[src/rtl/hsv_core_commit_if.sv]
// Result handshake from one execution unit into the commit stage.
interface hsv_commit_unit_if #(
   parameter int unsigned XLEN     = 32,
   parameter int unsigned NUM_REGS = 32
);
   localparam int unsigned RW = $clog2(NUM_REGS);

   logic            valid_i;
   logic            ready_o;
   logic [RW-1:0]   rd;
   logic            rd_we;
   logic [XLEN-1:0] result;
   logic            trap;
   logic [XLEN-1:0] pc;

   modport master (output valid_i, rd, rd_we, result, trap, pc, input ready_o);
   modport slave  (input valid_i, rd, rd_we, result, trap, pc, output ready_o);
endinterface

[src/rtl/hsv_core_commit.sv]
// HSV commit stage: round-robin pick of one execution-unit result per cycle,
// register-file writeback, hazard-bit clear mask and trap reporting.
module hsv_core_commit #(
   parameter int unsigned XLEN     = 32,
   parameter int unsigned NUM_REGS = 32
) (
   input  logic                        clk_core,
   input  logic                        rst_core_n,
   input  logic                        flush_req,
   output logic                        flush_ack,
   hsv_commit_unit_if.slave            alu,
   hsv_commit_unit_if.slave            branch,
   hsv_commit_unit_if.slave            ctrl_status,
   hsv_commit_unit_if.slave            mem,
   output logic [$clog2(NUM_REGS)-1:0] wr_addr,
   output logic [XLEN-1:0]             wr_data,
   output logic                        wr_en,
   output logic [NUM_REGS-1:0]         commit_mask,
   output logic                        trap_o,
   output logic [XLEN-1:0]             trap_pc_o,
   output logic [63:0]                 retired_count
);
   localparam int unsigned RW        = $clog2(NUM_REGS);
   localparam int unsigned NUM_UNITS = 4;
   localparam int unsigned UW        = 2;

   typedef enum logic {RUN, TRAPPED} state_t;

   state_t               state_q;
   state_t               state_d;
   logic [UW-1:0]        last_grant;
   logic [UW-1:0]        grant_idx;
   logic [UW-1:0]        cand;
   logic                 grant_any;
   logic                 accept;
   logic                 take;
   logic [NUM_UNITS-1:0] valid_vec;
   logic [NUM_UNITS-1:0] ready_vec;
   logic [RW-1:0]        sel_rd;
   logic                 sel_we;
   logic                 sel_trap;
   logic [XLEN-1:0]      sel_result;
   logic [XLEN-1:0]      sel_pc;
   logic                 sel_wb;

   assign valid_vec = {mem.valid_i, ctrl_status.valid_i, branch.valid_i, alu.valid_i};

   assign alu.ready_o         = ready_vec[0];
   assign branch.ready_o      = ready_vec[1];
   assign ctrl_status.ready_o = ready_vec[2];
   assign mem.ready_o         = ready_vec[3];

   // State register
   always_ff @(posedge clk_core or negedge rst_core_n) begin
      if (!rst_core_n) state_q <= RUN;
      else             state_q <= state_d;
   end

   // Arbitration, handshake and next state
   always_comb begin
      state_d   = state_q;
      grant_idx = '0;
      grant_any = 1'b0;
      cand      = '0;
      accept    = 1'b0;
      ready_vec = '0;
      for (int i = 0; i < int'(NUM_UNITS); i++) begin
         cand = last_grant + UW'(i) + UW'(1);
         if (!grant_any && valid_vec[cand]) begin
            grant_idx = cand;
            grant_any = 1'b1;
         end
      end
      accept = grant_any && rst_core_n && (state_q == RUN) && !flush_req;
      if (accept) ready_vec = NUM_UNITS'(1) << grant_idx;
      case (state_q)
         RUN:     if (trap_o && !flush_req) state_d = TRAPPED;
         TRAPPED: if (flush_req) state_d = RUN;
         default: state_d = RUN;
      endcase
   end

   // Payload of the granted unit
   always_comb begin
      sel_rd     = alu.rd;
      sel_we     = alu.rd_we;
      sel_trap   = alu.trap;
      sel_result = alu.result;
      sel_pc     = alu.pc;
      case (grant_idx)
         2'd1: begin
            sel_rd = branch.rd; sel_we = branch.rd_we; sel_trap = branch.trap;
            sel_result = branch.result; sel_pc = branch.pc;
         end
         2'd2: begin
            sel_rd = ctrl_status.rd; sel_we = ctrl_status.rd_we; sel_trap = ctrl_status.trap;
            sel_result = ctrl_status.result; sel_pc = ctrl_status.pc;
         end
         2'd3: begin
            sel_rd = mem.rd; sel_we = mem.rd_we; sel_trap = mem.trap;
            sel_result = mem.result; sel_pc = mem.pc;
         end
         default: ;
      endcase
   end

   // A result accepted while the trap pulse is presented is younger than the trap
   assign take   = accept && !trap_o;
   assign sel_wb = sel_we && !sel_trap && (sel_rd != '0);

   // Output register
   always_ff @(posedge clk_core or negedge rst_core_n) begin
      if (!rst_core_n) begin
         wr_en         <= 1'b0;
         wr_addr       <= '0;
         wr_data       <= '0;
         commit_mask   <= '0;
         trap_o        <= 1'b0;
         trap_pc_o     <= '0;
         retired_count <= '0;
      end else if (flush_req) begin
         wr_en       <= 1'b0;
         wr_addr     <= '0;
         wr_data     <= '0;
         commit_mask <= '0;
         trap_o      <= 1'b0;
      end else if (take) begin
         wr_en       <= sel_wb;
         wr_addr     <= sel_rd;
         wr_data     <= sel_result;
         commit_mask <= sel_wb ? (NUM_REGS'(1) << sel_rd) : '0;
         trap_o      <= sel_trap;
         if (sel_trap) trap_pc_o     <= sel_pc;
         else          retired_count <= retired_count + 64'd1;
      end else begin
         wr_en       <= 1'b0;
         commit_mask <= '0;
         trap_o      <= 1'b0;
      end
   end

   // Round-robin pointer, starts so that ALU wins first
   always_ff @(posedge clk_core or negedge rst_core_n) begin
      if (!rst_core_n)  last_grant <= UW'(NUM_UNITS - 1);
      else if (accept)  last_grant <= grant_idx;
   end

   always_ff @(posedge clk_core or negedge rst_core_n) begin
      if (!rst_core_n) flush_ack <= 1'b0;
      else             flush_ack <= flush_req;
   end
endmodule

[src/flat_wrapper.sv]
// flat-port wrapper written by rule: the top's interface ports become plain ports
module hsv_core_commit_flat 
#(
   parameter int unsigned XLEN     = 32,
   parameter int unsigned NUM_REGS = 32
)
  (clk_core, rst_core_n, flush_req, flush_ack, wr_addr, wr_data, wr_en, commit_mask, trap_o, trap_pc_o, retired_count, alu_valid_i, alu_rd, alu_rd_we, alu_result, alu_trap, alu_pc, alu_ready_o, branch_valid_i, branch_rd, branch_rd_we, branch_result, branch_trap, branch_pc, branch_ready_o, ctrl_status_valid_i, ctrl_status_rd, ctrl_status_rd_we, ctrl_status_result, ctrl_status_trap, ctrl_status_pc, ctrl_status_ready_o, mem_valid_i, mem_rd, mem_rd_we, mem_result, mem_trap, mem_pc, mem_ready_o);
  hsv_commit_unit_if #(.XLEN(XLEN), .NUM_REGS(NUM_REGS)) alu_i ();
  hsv_commit_unit_if #(.XLEN(XLEN), .NUM_REGS(NUM_REGS)) branch_i ();
  hsv_commit_unit_if #(.XLEN(XLEN), .NUM_REGS(NUM_REGS)) ctrl_status_i ();
  hsv_commit_unit_if #(.XLEN(XLEN), .NUM_REGS(NUM_REGS)) mem_i ();
  input  logic clk_core;
  input  logic rst_core_n;
  input  logic flush_req;
  output logic flush_ack;
  output logic [$clog2(NUM_REGS)-1:0] wr_addr;
  output logic [XLEN-1:0] wr_data;
  output logic wr_en;
  output logic [NUM_REGS-1:0] commit_mask;
  output logic trap_o;
  output logic [XLEN-1:0] trap_pc_o;
  output logic [63:0] retired_count;
  input wire logic [$bits(alu_i.valid_i)-1:0] alu_valid_i;
  input wire logic [$bits(alu_i.rd)-1:0] alu_rd;
  input wire logic [$bits(alu_i.rd_we)-1:0] alu_rd_we;
  input wire logic [$bits(alu_i.result)-1:0] alu_result;
  input wire logic [$bits(alu_i.trap)-1:0] alu_trap;
  input wire logic [$bits(alu_i.pc)-1:0] alu_pc;
  output wire logic [$bits(alu_i.ready_o)-1:0] alu_ready_o;
  input wire logic [$bits(branch_i.valid_i)-1:0] branch_valid_i;
  input wire logic [$bits(branch_i.rd)-1:0] branch_rd;
  input wire logic [$bits(branch_i.rd_we)-1:0] branch_rd_we;
  input wire logic [$bits(branch_i.result)-1:0] branch_result;
  input wire logic [$bits(branch_i.trap)-1:0] branch_trap;
  input wire logic [$bits(branch_i.pc)-1:0] branch_pc;
  output wire logic [$bits(branch_i.ready_o)-1:0] branch_ready_o;
  input wire logic [$bits(ctrl_status_i.valid_i)-1:0] ctrl_status_valid_i;
  input wire logic [$bits(ctrl_status_i.rd)-1:0] ctrl_status_rd;
  input wire logic [$bits(ctrl_status_i.rd_we)-1:0] ctrl_status_rd_we;
  input wire logic [$bits(ctrl_status_i.result)-1:0] ctrl_status_result;
  input wire logic [$bits(ctrl_status_i.trap)-1:0] ctrl_status_trap;
  input wire logic [$bits(ctrl_status_i.pc)-1:0] ctrl_status_pc;
  output wire logic [$bits(ctrl_status_i.ready_o)-1:0] ctrl_status_ready_o;
  input wire logic [$bits(mem_i.valid_i)-1:0] mem_valid_i;
  input wire logic [$bits(mem_i.rd)-1:0] mem_rd;
  input wire logic [$bits(mem_i.rd_we)-1:0] mem_rd_we;
  input wire logic [$bits(mem_i.result)-1:0] mem_result;
  input wire logic [$bits(mem_i.trap)-1:0] mem_trap;
  input wire logic [$bits(mem_i.pc)-1:0] mem_pc;
  output wire logic [$bits(mem_i.ready_o)-1:0] mem_ready_o;
  assign alu_i.valid_i = alu_valid_i;
  assign alu_i.rd = alu_rd;
  assign alu_i.rd_we = alu_rd_we;
  assign alu_i.result = alu_result;
  assign alu_i.trap = alu_trap;
  assign alu_i.pc = alu_pc;
  assign alu_ready_o = alu_i.ready_o;
  assign branch_i.valid_i = branch_valid_i;
  assign branch_i.rd = branch_rd;
  assign branch_i.rd_we = branch_rd_we;
  assign branch_i.result = branch_result;
  assign branch_i.trap = branch_trap;
  assign branch_i.pc = branch_pc;
  assign branch_ready_o = branch_i.ready_o;
  assign ctrl_status_i.valid_i = ctrl_status_valid_i;
  assign ctrl_status_i.rd = ctrl_status_rd;
  assign ctrl_status_i.rd_we = ctrl_status_rd_we;
  assign ctrl_status_i.result = ctrl_status_result;
  assign ctrl_status_i.trap = ctrl_status_trap;
  assign ctrl_status_i.pc = ctrl_status_pc;
  assign ctrl_status_ready_o = ctrl_status_i.ready_o;
  assign mem_i.valid_i = mem_valid_i;
  assign mem_i.rd = mem_rd;
  assign mem_i.rd_we = mem_rd_we;
  assign mem_i.result = mem_result;
  assign mem_i.trap = mem_trap;
  assign mem_i.pc = mem_pc;
  assign mem_ready_o = mem_i.ready_o;
  hsv_core_commit #(.XLEN(XLEN), .NUM_REGS(NUM_REGS)) u_core (.clk_core(clk_core), .rst_core_n(rst_core_n), .flush_req(flush_req), .flush_ack(flush_ack), .alu(alu_i), .branch(branch_i), .ctrl_status(ctrl_status_i), .mem(mem_i), .wr_addr(wr_addr), .wr_data(wr_data), .wr_en(wr_en), .commit_mask(commit_mask), .trap_o(trap_o), .trap_pc_o(trap_pc_o), .retired_count(retired_count));
endmodule
[config.mk]
export PLATFORM = asap7
export DESIGN_NAME = hsv_core_commit_flat
export DESIGN_NICKNAME = d
export VERILOG_FILES = /design/src/rtl/hsv_core_commit_if.sv /design/src/rtl/hsv_core_commit.sv /design/src/flat_wrapper.sv
export SDC_FILE = /design/constraint.sdc
export NUM_CORES = 1
export LEC_CHECK = 0
export BUFFER_PORTS_ARGS = -buffer_cell BUFx2_ASAP7_75t_R
export CAP_MARGIN = 15
export CORE_UTILIZATION = 50
export CORNER = BC
export DETAILED_ROUTE_END_ITERATION = 8
export PLACE_DENSITY = 0.81
export SYNTH_ARGS = -nofsm -noshare
export SYNTH_HDL_FRONTEND = slang
export SYNTH_SLANG_ARGS = --single-unit
[constraint.sdc]
# times in ps, capacitances in fF
create_clock -name clk_core -period 340 [get_ports clk_core]
set_input_delay 68 -clock clk_core [delete_from_list [all_inputs] [get_ports clk_core]]
set_output_delay 68 -clock clk_core [all_outputs]
set_load 5 [all_outputs]
### Word-level counts from Yosys, hierarchy flattened

Cells that the tools add are included.

| operators by class | value |
|---|---|
| add/subtract/negate cells | 7 |
| order comparisons | 4 |
| equality and inequality tests | 3 |
| shifts and indexed selects | 2 |
| multiplexer cells | 36 |
| bitwise gates (word level) | 3 |
| reduce and logical (&&, ||, !) cells | 20 |

Operators with widths:

| kind | count |
|---|---|
| $pmux W32 S3 | 2 |
| $mux W32 | 5 |
| $add A64 B1 Y64 const B | 1 |
| $shl A1 B5 Y32 const A | 1 |
| $pmux W5 S3 | 1 |
| $mux W1 | 14 |
| $lt A2 B3 Y1 const B | 4 |
| $logic_and A1 B1 Y1 | 10 |
| $mux W5 | 2 |
| $add A2 B1 Y2 const B | 4 |
| $bmux W1 S2 | 4 |
| $mux W2 | 4 |
| $logic_not A1 Y1 | 6 |
| $pmux W1 S3 | 2 |
| $reduce_and A3 Y1 | 2 |
| $reduce_bool A5 Y1 | 1 |
| $add A2 B2 Y2 const B | 2 |
| $eq A2 B2 Y1 const B | 2 |
| $mux W4 | 1 |
| $shl A1 B2 Y4 const A | 1 |
| $not A1 Y1 | 3 |
| $eq A2 B1 Y1 const B | 1 |
| $pmux W1 S2 | 1 |
| $reduce_bool A2 Y1 | 1 |

| word-level totals | value |
|---|---|
| flip-flop bits (word level) | 171 |
| output and inout bits | 172 |
| logic and storage cells | 85 |

### Longest topological paths before layout

Gate-level depths: netlist of run 1.

| logic depth | value |
|---|---|
| depth in word-level cells | 21 |
| gate-level depth with buffers | 11 |
| mapped depth without buffers | 8 |

### Least setup slack after synthesis of run 1

Ideal clock, no wire load.

| timing path | value |
|---|---|
| kind | input -> output |
| start | input branch_valid_i |
| end | output branch_ready_o |
| arrival time | 250.8 ps |
| data required time | 272.0 ps |
| path slack | 21.2 ps |
| cell stages on the path | 9 |
| path buffers | 4 |
| cells stage by stage | BUFx3 > NOR2x1 > OR3x1 > OA21x2 > BUFx3 > NAND2x1 > BUFx2 > BUFx2 > AND3x1 |

| on the way | value |
|---|---|
| cells in the longest elaborated chain, start to end | 16 |
| elaborated cells between the ends (all ways) | 27 |
| classes of those cells | shift (1); mux (17); reduce/logical (9) |

RTL lines:

| what | RTL line | source |
|---|---|---|
| start: declaration | flat_wrapper.sv:30 | `input wire logic [$bits(branch_i.valid_i)-1:0] branch_valid_i;` |
| $bmux W1 S2 | hsv_core_commit.sv:69 | `if (!grant_any && valid_vec[cand]) begin` |
| $mux W1 (not written as such) | hsv_core_commit.sv:69 |  |
| $mux W1 | hsv_core_commit.sv:69 |  |
| $logic_not A1 Y1 | hsv_core_commit.sv:69 |  |
| $logic_and A1 B1 Y1 | hsv_core_commit.sv:69 |  |
| $mux W1 | hsv_core_commit.sv:69 |  |
| $logic_not A1 Y1 | hsv_core_commit.sv:69 |  |
| $logic_and A1 B1 Y1 | hsv_core_commit.sv:69 |  |
| $mux W1 | hsv_core_commit.sv:69 |  |
| $logic_not A1 Y1 | hsv_core_commit.sv:69 |  |
| $logic_and A1 B1 Y1 | hsv_core_commit.sv:69 |  |
| $mux W1 | hsv_core_commit.sv:69 |  |
| $logic_and A1 B1 Y1 (3 in series) | hsv_core_commit.sv:74 | `accept = grant_any && rst_core_n && (state_q == RUN) && !flush_req;` |
| $mux W4 (*) | hsv_core_commit.sv:75 | `if (accept) ready_vec = NUM_UNITS'(1) << grant_idx;` |
| end: declaration | flat_wrapper.sv:36 | `output wire logic [$bits(branch_i.ready_o)-1:0] branch_ready_o;` |

Mark *: on every way between the ends. The rest lies on a longest branch, timed or not. The select of a mux whose other input is x is not followed.

### Final worst setup path of run 1

| timing path | value |
|---|---|
| start | register u_core.last_grant[0] |
| end | output ctrl_status_ready_o |

| on the way | value |
|---|---|
| cells in the longest elaborated chain, start to end | 17 |
| elaborated cells between the ends (all ways) | 33 |
| classes of those cells | add/sub (6); shift (1); mux (17); reduce/logical (9) |

RTL lines:

| what | RTL line | source |
|---|---|---|
| start: declaration | hsv_core_commit.sv:31 | `logic [UW-1:0] last_grant;` |
| start signal: assignment | hsv_core_commit.sv:144 | `if (!rst_core_n) last_grant <= UW'(NUM_UNITS - 1);` |
| start signal: assignment | hsv_core_commit.sv:145 | `else if (accept) last_grant <= grant_idx;` |
| parallel branches: the longest is 16 deep, another holds $add A2 B1 Y2 | n/a |  |
| $mux W4 (*) | hsv_core_commit.sv:75 |  |
| end: declaration | flat_wrapper.sv:43 | `output wire logic [$bits(ctrl_status_i.ready_o)-1:0] ctrl_status_ready_o;` |

Mark *: on every way between the ends. The select of a mux whose other input is x is not followed.

==> reports/metrics.yaml, run 1 <==
synthesis:
  synth-seq-cells: 170
  yosysWarnings: 1
  synth_cells: 1170
  async_flop_share_pct: 100.0
  synth-seq-area-share_pct: 41.37
  synth_area_um2: 155.8
  ys.flop_type: "DFFASRHQNx1"
  yosysUniqueCellTypes: 36
  syn_avg_cell_area_um2: 0.1332
drt:
  first_iter_violations: 592
  drc: 0
  routed_wl_um: 4753
  routed-via-count: 14142
  ant_nets: 0
  wl_m3_um: 2149
  wl_m2_um: 1473
  routedWlPerCell_um: 2.504
  wl_m4_um: 853
  first_pass_iters: 4
  viasPerCell: 7.451
setup_path:
  reg2reg_from: "u_core.last_grant[0]$_DFFE_PN1P_"
  crit_buf_inv: 2
  r2r-end: "u_core.wr_data[17]$_DFFE_PN0P_"
  regToRegSetupSlack_ps: 20
  path_max_fanout: 9
  cp.depth: 7
  crit_path_top_delay_cell: "DFFASRHQNx1"
  cp-start-kind: "flop"
  path_common_cell: "AND2x2"
  endpoint_kind: "primary output"
  crit_type: "reg -> out"
  cp_top_family: "simple AND/OR/NAND/NOR gates"
  worstPathCellList: "AND2x2 > AOI21x1 > OA21x2 > BUFx3 > AND2x2 > AND3x1 > BUFx2"
  slowest_delay_ps: 50
  cp_data_arrival_time_ps: 258
  worstPathRequired_ps: 272
  r2r_cells: 8
sta:
  tns_ps: 0
  max_slew.worst_pin.slew_ps: 279.5
  rsz0062_at_grt: "false"
  hold_viol: 0
  slew_headroom_pct: 12.67
  drv_slew: 0
  finalCritPeriodShare_pct: 96.00
  fmax_ghz: 3.064
  setup_violations: 0
  skew_ps: 6.930
  worst_hold_slack_ps: 8.727
  fin_crit_ps: 326.4
power_and_ir_drop:
  ir_worst_vdd_mv: 7.091
  pwr_density_cell_nw_per_um2: 14830
  p_leak_nw: 105.2
grt:
  grt_pass1_vias: 12980
  grt_start_max_net_pins: 129
  overflow: 0
  grt_pass1_wl_um: 7120
  grt_usage_pct: 14.63
die:
  floorplan.rows: 65
  initial_core_util_pct: 50.42
  fp.dieW_um: 19.65
  fp.dieArea_um2: 386.2
  core-area_um2: 309.0
  io_pins: 463
  fp.dieH_um: 19.65
worst_hold_path:
  hold_depth: 1
  hold_path.class: "in -> reg"
  min_to: "u_core.flush_ack$_DFF_PN0_"
  hold_path.startpoint: "flush_req"
clock_tree:
  numCtsBuffers: 17
  cts_buffer_depth: 2
  clock-sinks: 170
  root_buffer: "BUFx4"
  clock_latency_ps: 67
  cts_tree: "built"
  htree_levels: 4
  clk_pin_slew_ps: 14
finish:
  fin_nets: 2046
  syn_to_final_growth_pct: 30.87
  num-fill-cells: 1682
  seqCellArea_um2: 64.44
  layout-drive-gt1-share_pct: 40.44
  n_antenna_cell: 0
  multi_input_area_um2: 76.06
  fin_cells: 1898
place:
  gp_congestion: 0.6160
  io_buffers: 461
  place_inst: 1857
  hpwl_um: 3660
job:
  drv_cap: 0
run_status:
  outcome: "complete, no violations"
==> power by group <==
| part | switching [mW] | total (mW) | internal (mW) |
|---|---|---|---|
| combinational | 0.892 | 1.59 | 0.696 |
| clock | 0.355 | 0.688 | 0.333 |
| sequential | 0.0459 | 0.748 | 0.702 |
==> placed cells by master, fill, tap and decap left out, drive strengths merged <==
cell	netlist	layout
NOR3	1	1
TIEHI	1	170
OAI21	10	10
OA21	49	49
AND4	18	18
NOR2	11	11
OA211	33	33
OR3	40	40
AOI22	1	1
AND2	31	31
OR5	19	19
OA31	1	1
AO22	1	1
OR2	8	8
TIELO	1	1
NAND3	2	2
AO21	140	140
CKINVDC	0	8
OR4	42	42
AO221	69	69
DFFASRHQN	170	170
BUF	101	516
XNOR2	59	59
NAND2	6	6
AND3	169	169
AND5	4	4
AOI21	7	7
INV	175	181
AO211	1	1
==> cells in the mapped netlist, types with 4 or more instances <==
| library cell | n | area, um^2 |
|---|---|---|
| AO21x1 | 139 | 12.16 |
| AND5x1 | 4 | 0.4666 |
| XNOR2x2 | 54 | 8.661 |
| INVx1 | 174 | 7.611 |
| OR2x2 | 8 | 0.6998 |
| OA211x2 | 33 | 3.849 |
| NOR2x1 | 11 | 0.9623 |
| OR5x1 | 19 | 2.216 |
| NAND2x1 | 6 | 0.5249 |
| BUFx3 | 7 | 0.6124 |
| OR3x1 | 40 | 3.499 |
| BUFx2 | 91 | 6.634 |
| AND4x1 | 18 | 1.837 |
| XNOR2x1 | 5 | 0.8748 |
| OR4x1 | 40 | 4.082 |
| AO221x1 | 68 | 9.914 |
| AND2x2 | 31 | 2.712 |
| OA21x2 | 49 | 5.001 |
| DFFASRHQNx1 | 170 | 64.44 |
| OAI21x1 | 10 | 1.166 |
| AOI21x1 | 7 | 0.8165 |
| AND3x1 | 169 | 14.78 |
==> worst reg2reg max path: stages, from the launching register on <==
cell,delay [ps]
DFFASRHQNx1,50
BUFx3,20
NAND3x1,13
AND2x2,24
BUFx6f,26
AND3x1,126
AO221x1,16
OA21x2,16
AO21x1,13
==> sequential cells by signal (all words and copies together), names as in the netlist <==
signal / cells
u_core.wr_data: 32
u_core.state_q: 1
u_core.trap_o: 1
u_core.commit_mask: 31
u_core.wr_addr: 5
u_core.trap_pc_o: 32
u_core.flush_ack: 1
u_core.last_grant: 2
u_core.retired_count: 64
u_core.wr_en: 1
==> what timing repair did <==
item                                    4_1_cts  5_1_grt
endpoints found under the setup margin        0        3
setup buffers                                 0        8
endpoints found under the hold margin         0        5
resized for setup                             0        0
hold buffers                                  0        1
==> through the flow <==
stage	setup slack, ps	util [%]	cell area (um^2)	power (mW)
after detailed placement	23.60	63.49	196.2	2.306
after global placement	26.99	63.49	196.2	2.297
after CTS	0.4971	65.72	203.0	2.985
final	13.59	65.99	203.9	3.024
after global routing	0.2654	65.99	203.9	3.105
after floorplan	21.17	-	163.2	1.967
==> layer usage <==
| layer | share of wire [%] | track usage, % | up-vias |
|---|---|---|---|
| M5 | 5.7 | 4.865 | 6 |
| M7 | 0.11 | 0.1464 | - |
| M6 | 0.021 | 0 | 2 |
| M4 | 18 | 8.360 | 255 |
| M1 | - | - | 5122 |
| M2 | 31 | 31.36 | 7339 |
| M3 | 45 | 27.67 | 1418 |
==> worst max-delay path by stage <==
| stage | slack, ps | from | to |
|---|---|---|---|
| after floorplan | 21 | branch_valid_i | branch_ready_o |
| after global placement | 27 | mem_valid_i | u_core.retired_count[26]$_DFFE_PN0P_ |
| after detailed placement | 24 | branch_valid_i | u_core.commit_mask[19]$_DFF_PN0_ |
| after CTS | 0.5 | u_core.last_grant[0]$_DFFE_PN1P_ | mem_ready_o |
| after global routing | 0.3 | u_core.last_grant[0]$_DFFE_PN1P_ | ctrl_status_ready_o |
| final | 14 | u_core.last_grant[0]$_DFFE_PN1P_ | ctrl_status_ready_o |
==> cell families after synthesis <==
group | share of synthesized area [%]
AOI/OAI and AO/OA | 21.76
xor gates and xnor gates | 6.121
buffers and inverters | 9.836
DFF | 41.37
other | 0.05615
and+or+nand+nor | 20.86
==> area by class of cell <==
cell class                      count  area share [%]
Sequential cell                   170           31.61
Timing Repair Buffer              498           18.42
Inverter                          175           3.762
Clock inverter                     14           1.638
Tie cell                          171           3.669
Tap cell                          130           1.859
Multi-Input combinational cell    722           37.31
Clock buffer                       18           1.738
(Power assumes the default switching activity.)
==> inputs of run 2 (changes only) <==
- REMOVE_ABC_BUFFERS: unset -> 1
==> run 2 against run 1 <==
- setup slack improved by 2.6 ps
- critical path type unchanged
- total power decreased by 1.8%
- critical endpoint is now branch_ready_o
- critical path depth is 1 lower
- first-iteration DRC count decreased by 14%
- clock power shrank 3.3%
- combinational power is 3% lower
- non-clock buffer count decreased by 3
- via count decreased by 0.53%
==> reports/metrics.yaml, run 2 (same netlist as run 1, synthesis figures left out) <==
run_status:
  outcome: "complete, no violations"
sta:
  skew_ps: 4.412  # -2.518 ps
  hold_viol: 0  # unchanged
  max_slew.worst_pin.slew_ps: 227.6  # -51.87 ps
  slew_headroom_pct: 28.88  # +16 points
  finalCritPeriodShare_pct: 95.25  # -0.75 points
  worst_hold_slack_ps: 10.47  # +1.739 ps
  setup_violations: 0  # unchanged
  fmax_ghz: 3.088  # +0.79%
  rsz0062_at_grt: "false"
  fin_crit_ps: 323.9  # -2.557 ps
  tns_ps: 0  # unchanged
  drv_slew: 0  # unchanged
place:
  io_buffers: 461  # unchanged
  hpwl_um: 3385  # -7.5%
  gp_congestion: 0.5897  # -4.3%
  place_inst: 1863  # +0.32%
  placed_area_um2: 196.7  # +0.27%
setup_path:
  crit_type: "reg -> out"
  cp-start-kind: "flop"
  worstPathCellList: "AND2x2 > AOI21x1 > OA21x2 > NAND2x2 > AND3x1 > BUFx2"
  path_max_fanout: 16  # +7
  crit_path_top_delay_cell: "DFFASRHQNx1"
  cp_data_arrival_time_ps: 256  # -3 ps
  endpoint_kind: "primary output"
  cp_top_family: "simple AND/OR/NAND/NOR gates"
  worstPathRequired_ps: 272  # about the same
  slowest_delay_ps: 50  # about the same
  crit_buf_inv: 1  # -1
clock_tree:
  postCtsSetupRepairBufs: 0  # unchanged
  clock_latency_ps: 64  # -3 ps
  root_buffer: "BUFx4"
  clk_pin_slew_ps: 12  # -2 ps
  cts_tree: "built"
  cts_buffer_depth: 2  # unchanged
  clock-sinks: 170  # unchanged
  htree_levels: 4  # unchanged
  hold_buffers: 0  # unchanged
  numCtsBuffers: 17  # unchanged
  cts.repair.resized: 0  # unchanged
finish:
  num-fill-cells: 1652  # -1.8%
  final_cell_area_um2: 201.7  # -1.1%
  fin_nets: 2043  # -0.15%
  layout-drive-gt1-share_pct: 40.27  # -0.17 points
  regMostFlops: "u_core.retired_count"
  layout_common_cells: "462 x BUFx2, 174 x INVx1, 170 x DFFASRHQNx1, 170 x TIEHIx1, 169 x AND3x1"
  n_antenna_cell: 0  # unchanged
  syn_to_final_growth_pct: 29.49
  final_common_cell: "BUFx2"
  largest_register_ffs: 64  # unchanged
  reg_top3: "u_core.retired_count x64, u_core.trap_pc_o x32, u_core.wr_data x32"
  fin_cells: 1893  # -0.26%
die:
  io_pins: 463  # unchanged
  initial_core_util_pct: 50.42  # unchanged
  fp.dieW_um: 19.65  # unchanged
  fp.dieH_um: 19.65  # unchanged
  floorplan.rows: 65  # unchanged
  fp.dieArea_um2: 386.2  # unchanged
  core-area_um2: 309.0  # unchanged
power_and_ir_drop:
  power_mw: 2.970  # -1.8%
  pwr_density_cell_nw_per_um2: 14720  # -0.74%
  ir_worst_vdd_mv: 4.806  # -32%
  p_leak_nw: 104.8  # -0.34%
job:
  drv_cap: 0  # unchanged
drt:
  routed-via-count: 14067  # -0.53%
  first_iter_violations: 510  # -14%
  ant_nets: 0  # unchanged
  routed_wl_um: 4396  # -7.5%
  viasPerCell: 7.431  # -0.27%
  routedWlPerCell_um: 2.322  # -7.3%
  drc: 0  # unchanged
  first_pass_iters: 5  # +1
grt:
  grt_start_max_net_pins: 106  # -18%
  grt_pass1_vias: 12809  # -1.3%
  overflow: 0  # unchanged
  grt_pass1_wl_um: 6631  # -6.9%
  grt_usage_pct: 13.44  # -1.2 points
worst_hold_path:
  hold_path.class: "in -> reg"
-- run 2: through the flow --
stage | utilization (%) | worst slack [ps]
6_report | 65.30 | 16.14
5_1_grt | 65.30 | 3.353
2_1_floorplan | - | -496.4
3_5_place_dp | 63.66 | 21.95
4_1_cts | 65.30 | 9.299
3_3_place_gp | 63.66 | 26.33
-- run 2: cell type report --
type	count	area (um^2)	share of cell area (%)
clock inverters	7	0.6561	0.3252
repair buffers	495	37.24	18.46
inverters	175	7.669	3.802
tie cells	171	7.480	3.708
flip-flops and latches	170	64.44	31.95
clock buffers	23	4.389	2.175
multi-input cells	722	76.06	37.71
well taps	130	3.791	1.879
-- run 2: report_power, final --
part / leakage, nW / internal (mW) / switching [mW]
logic: 82.1 / 0.670 / 0.881
clock network: 4.64 / 0.371 / 0.294
registers: 18.1 / 0.704 / 0.0505
-- run 2: worst paths after layout --
check	slack, ps	endpoint	cells after the start	start
max	16	branch_ready_o	6	u_core.last_grant[0]$_DFFE_PN1P_
min	10	u_core.flush_ack$_DFF_PN0_	1	flush_req
max reg2reg	28	u_core.retired_count[51]$_DFFE_PN0P_	7	u_core.retired_count[23]$_DFFE_PN0P_
min reg2reg	39	u_core.state_q$_DFF_PN0_	1	u_core.state_q$_DFF_PN0_
max in group asynchronous	158	u_core.wr_data[17]$_DFFE_PN0P_	3	rst_core_n
min in group asynchronous	16	u_core.commit_mask[11]$_DFF_PN0_	2	rst_core_n
-- run 2: worst register-to-register path: stages, from the launching register on --
cell,delay [ps]
DFFASRHQNx1,56
OR4x1,40
OR4x1,42
OR4x2,44
OR5x1,37
AO21x2,28
OR5x1,40
XNOR2x1,11
-- run 2: per-layer routing --
layer / global-route usage (%) / wire, um
M2: 28.33 / 1331
M3: 26.24 / 2083
M4: 7.345 / 751
M5: 4.251 / 229
M6: 0 / 0
M7: 0 / 0
==> inputs of run 3 (changes only) <==
- CORE_UTILIZATION: 50 -> 51
- PLACE_DENSITY: 0.81 -> 0.82
==> run 3 against run 2 <==
- critical endpoint is now ctrl_status_ready_o
- largest cell class unchanged
- total power grew 1.9%
- global-route usage is 0.53 points higher
- fmax decreased by 0.54%
==> reports/metrics.yaml, run 3 (same netlist as run 1, synthesis figures left out) <==
finish:
  layout_common_cells: "461 x BUFx2, 174 x INVx1, 170 x DFFASRHQNx1, 170 x TIEHIx1, 169 x AND3x1"
  layout-drive-gt1-share_pct: 40.54  # +0.27 points
  largest_register_ffs: 64  # unchanged
  n_antenna_cell: 0  # unchanged
  reg_top3: "u_core.retired_count x64, u_core.trap_pc_o x32, u_core.wr_data x32"
  finish.utilization_pct: 67.47  # +2.2 points
  syn_to_final_growth_pct: 30.54
  fin_cells: 1899  # +0.32%
  fin_nets: 2049  # +0.29%
  final_cell_area_um2: 203.4  # +0.81%
  final_common_cell: "BUFx2"
  regMostFlops: "u_core.retired_count"
drt:
  viasPerCell: 7.448  # +0.23%
  first_iter_violations: 540  # +5.9%
  ant_nets: 0  # unchanged
  routed-via-count: 14144  # +0.55%
  routed_wl_um: 4502  # +2.4%
  routedWlPerCell_um: 2.371  # +2.1%
  first_pass_iters: 4  # -1
  drc: 0  # unchanged
setup_path:
  cp_data_arrival_time_ps: 258  # +2 ps
  worstPathCellList: "AND2x2 > AOI21x1 > OA21x2 > BUFx4f > AND2x2 > AND3x1 > BUFx2"
  r2r_cells: 8  # +1
  crit_type: "reg -> out"
  crit_path_top_delay_cell: "DFFASRHQNx1"
  slowest_delay_ps: 49  # about the same
  cp-start-kind: "flop"
  endpoint_kind: "primary output"
  reg2reg_from: "u_core.last_grant[0]$_DFFE_PN1P_"
  worstPathRequired_ps: 272  # about the same
  path_common_cell: "AND2x2"
  path_max_fanout: 23  # +7
  r2r-end: "u_core.trap_pc_o[18]$_DFFE_PN0P_"
  critPathCapture: "ctrl_status_ready_o"
  crit_start: "u_core.last_grant[0]$_DFFE_PN1P_"
  regToRegSetupSlack_ps: 20  # -7 ps
power_and_ir_drop:
  power_mw: 3.026  # +1.9%
  ir_worst_vdd_mv: 5.308  # +10%
  p_leak_nw: 105.8  # +0.90%
  pwr_density_cell_nw_per_um2: 14880  # +1.0%
clock_tree:
  clk_pin_slew_ps: 12  # about the same
  cts_buffer_depth: 2  # unchanged
  htree_levels: 4  # unchanged
  cts_tree: "built"
  clock-sinks: 170  # unchanged
  clock_latency_ps: 64  # about the same
  numCtsBuffers: 17  # unchanged
  root_buffer: "BUFx4"
sta:
  fin_crit_ps: 325.6  # +1.767 ps
  hold_viol: 0  # unchanged
  drv_slew: 0  # unchanged
  rsz0062_at_grt: "false"
  slew_headroom_pct: 51.51  # +23 points
  finalCritPeriodShare_pct: 95.77  # +0.52 points
  max_slew.worst_pin.slew_ps: 155.2  # -72.42 ps
  skew_ps: 4.554  # +0.1417 ps
  setup_violations: 0  # unchanged
  fmax_ghz: 3.071  # -0.54%
  setup_slack_ps: 14.38  # -1.767 ps
die:
  fp.dieH_um: 19.48  # -0.89%
  core-area_um2: 301.4  # -2.4%
  io_pins: 463  # unchanged
  fp.dieArea_um2: 379.4  # -1.8%
  fp.dieW_um: 19.48  # -0.89%
  floorplan.rows: 64  # -1.5%
  initial_core_util_pct: 51.69  # +1.3 points
place:
  place_inst: 1864  # +0.054%
  placed_area_um2: 196.8  # about the same
  place_ws_ps: 7.364  # -14.58 ps
  hpwl_um: 3468  # +2.5%
  io_buffers: 461  # unchanged
  gp_congestion: 0.5833  # -1.1%
grt:
  grt_pass1_vias: 13158  # +2.7%
  grt_usage_pct: 13.97  # +0.53 points
  overflow: 0  # unchanged
  grt_pass1_wl_um: 6824  # +2.9%
  grt_start_max_net_pins: 101  # -4.7%
job:
  drv_cap: 0  # unchanged
worst_hold_path:
  hold_path.class: "in -> reg"
run_status:
  outcome: "complete, no violations"
-- run 3: cell types whose count changed in the layout (fill, tap and decap cells not counted), sizes merged --
cell     delta
BUF         +7
CKINVDC     +3
INV         -2
-- run 3: area by class of cell --
type	count	area (um^2)
Clock buffer	24	4.768
Clock inverter	8	1.487
Fill cell	1655	98.04
Inverter	175	7.669
Multi-Input combinational cell	722	76.06
Sequential cell	170	64.44
Tap cell	128	3.732
Tie cell	171	7.480
Timing Repair Buffer	501	37.72
-- run 3: how the worst min path moves through the flow --
stage                                         from                          to  slack, ps  cells after the start
after global routing                     flush_req  u_core.flush_ack$_DFF_PN0_          8                      1
after detailed placement  u_core.state_q$_DFF_PN0_    u_core.state_q$_DFF_PN0_         39                      1
after global placement    u_core.state_q$_DFF_PN0_    u_core.state_q$_DFF_PN0_         38                      1
final                                    flush_req  u_core.flush_ack$_DFF_PN0_         13                      1
after floorplan           u_core.state_q$_DFF_PN0_    u_core.state_q$_DFF_PN0_         37                      1
after CTS                                flush_req  u_core.flush_ack$_DFF_PN0_          9                      1
-- run 3: metrics by stage --
stage	setup TNS, ps	hold slack, ps
2_1_floorplan	-62048	36.90
3_3_place_gp	0	38.41
3_5_place_dp	0	38.80
4_1_cts	0	8.501
5_1_grt	0	8.015
6_report	0	12.53
-- run 3: repair_timing --
action / 4_1_cts / 5_1_grt
hold endpoints to repair: 7 / 0
setup endpoints to repair: 2 / 2
hold buffers: 1 / 0
pin swaps: 1 / 0
resized for setup: 0 / 1
setup buffers: 1 / 1
-- run 3: critical path, delay by kind of cell, from the launching register on --
kind                   cells  cell delay (ps)
AO/OA/AOI/OAI              2               33
buffers and inverters      2               43
flip-flops                 1               49
AND/OR/NAND/NOR            3               68
-- run 3: power by group --
| part | leakage, nW | internal, mW | switching (mW) |
|---|---|---|---|
| logic | 82.5 | 0.673 | 0.886 |
| registers | 18.1 | 0.703 | 0.0482 |
| clock network | 5.17 | 0.408 | 0.307 |
| total | 106 | 1.78 | 1.24 |
-- run 3: metal layers --
| metal | global-route usage, % | wire length, um |
|---|---|---|
| M7 | 0 | 0 |
| M6 | 0 | 0 |
| M5 | 5.513 | 282 |
| M4 | 7.342 | 725 |
| M3 | 27.59 | 2146 |
| M2 | 28.43 | 1348 |
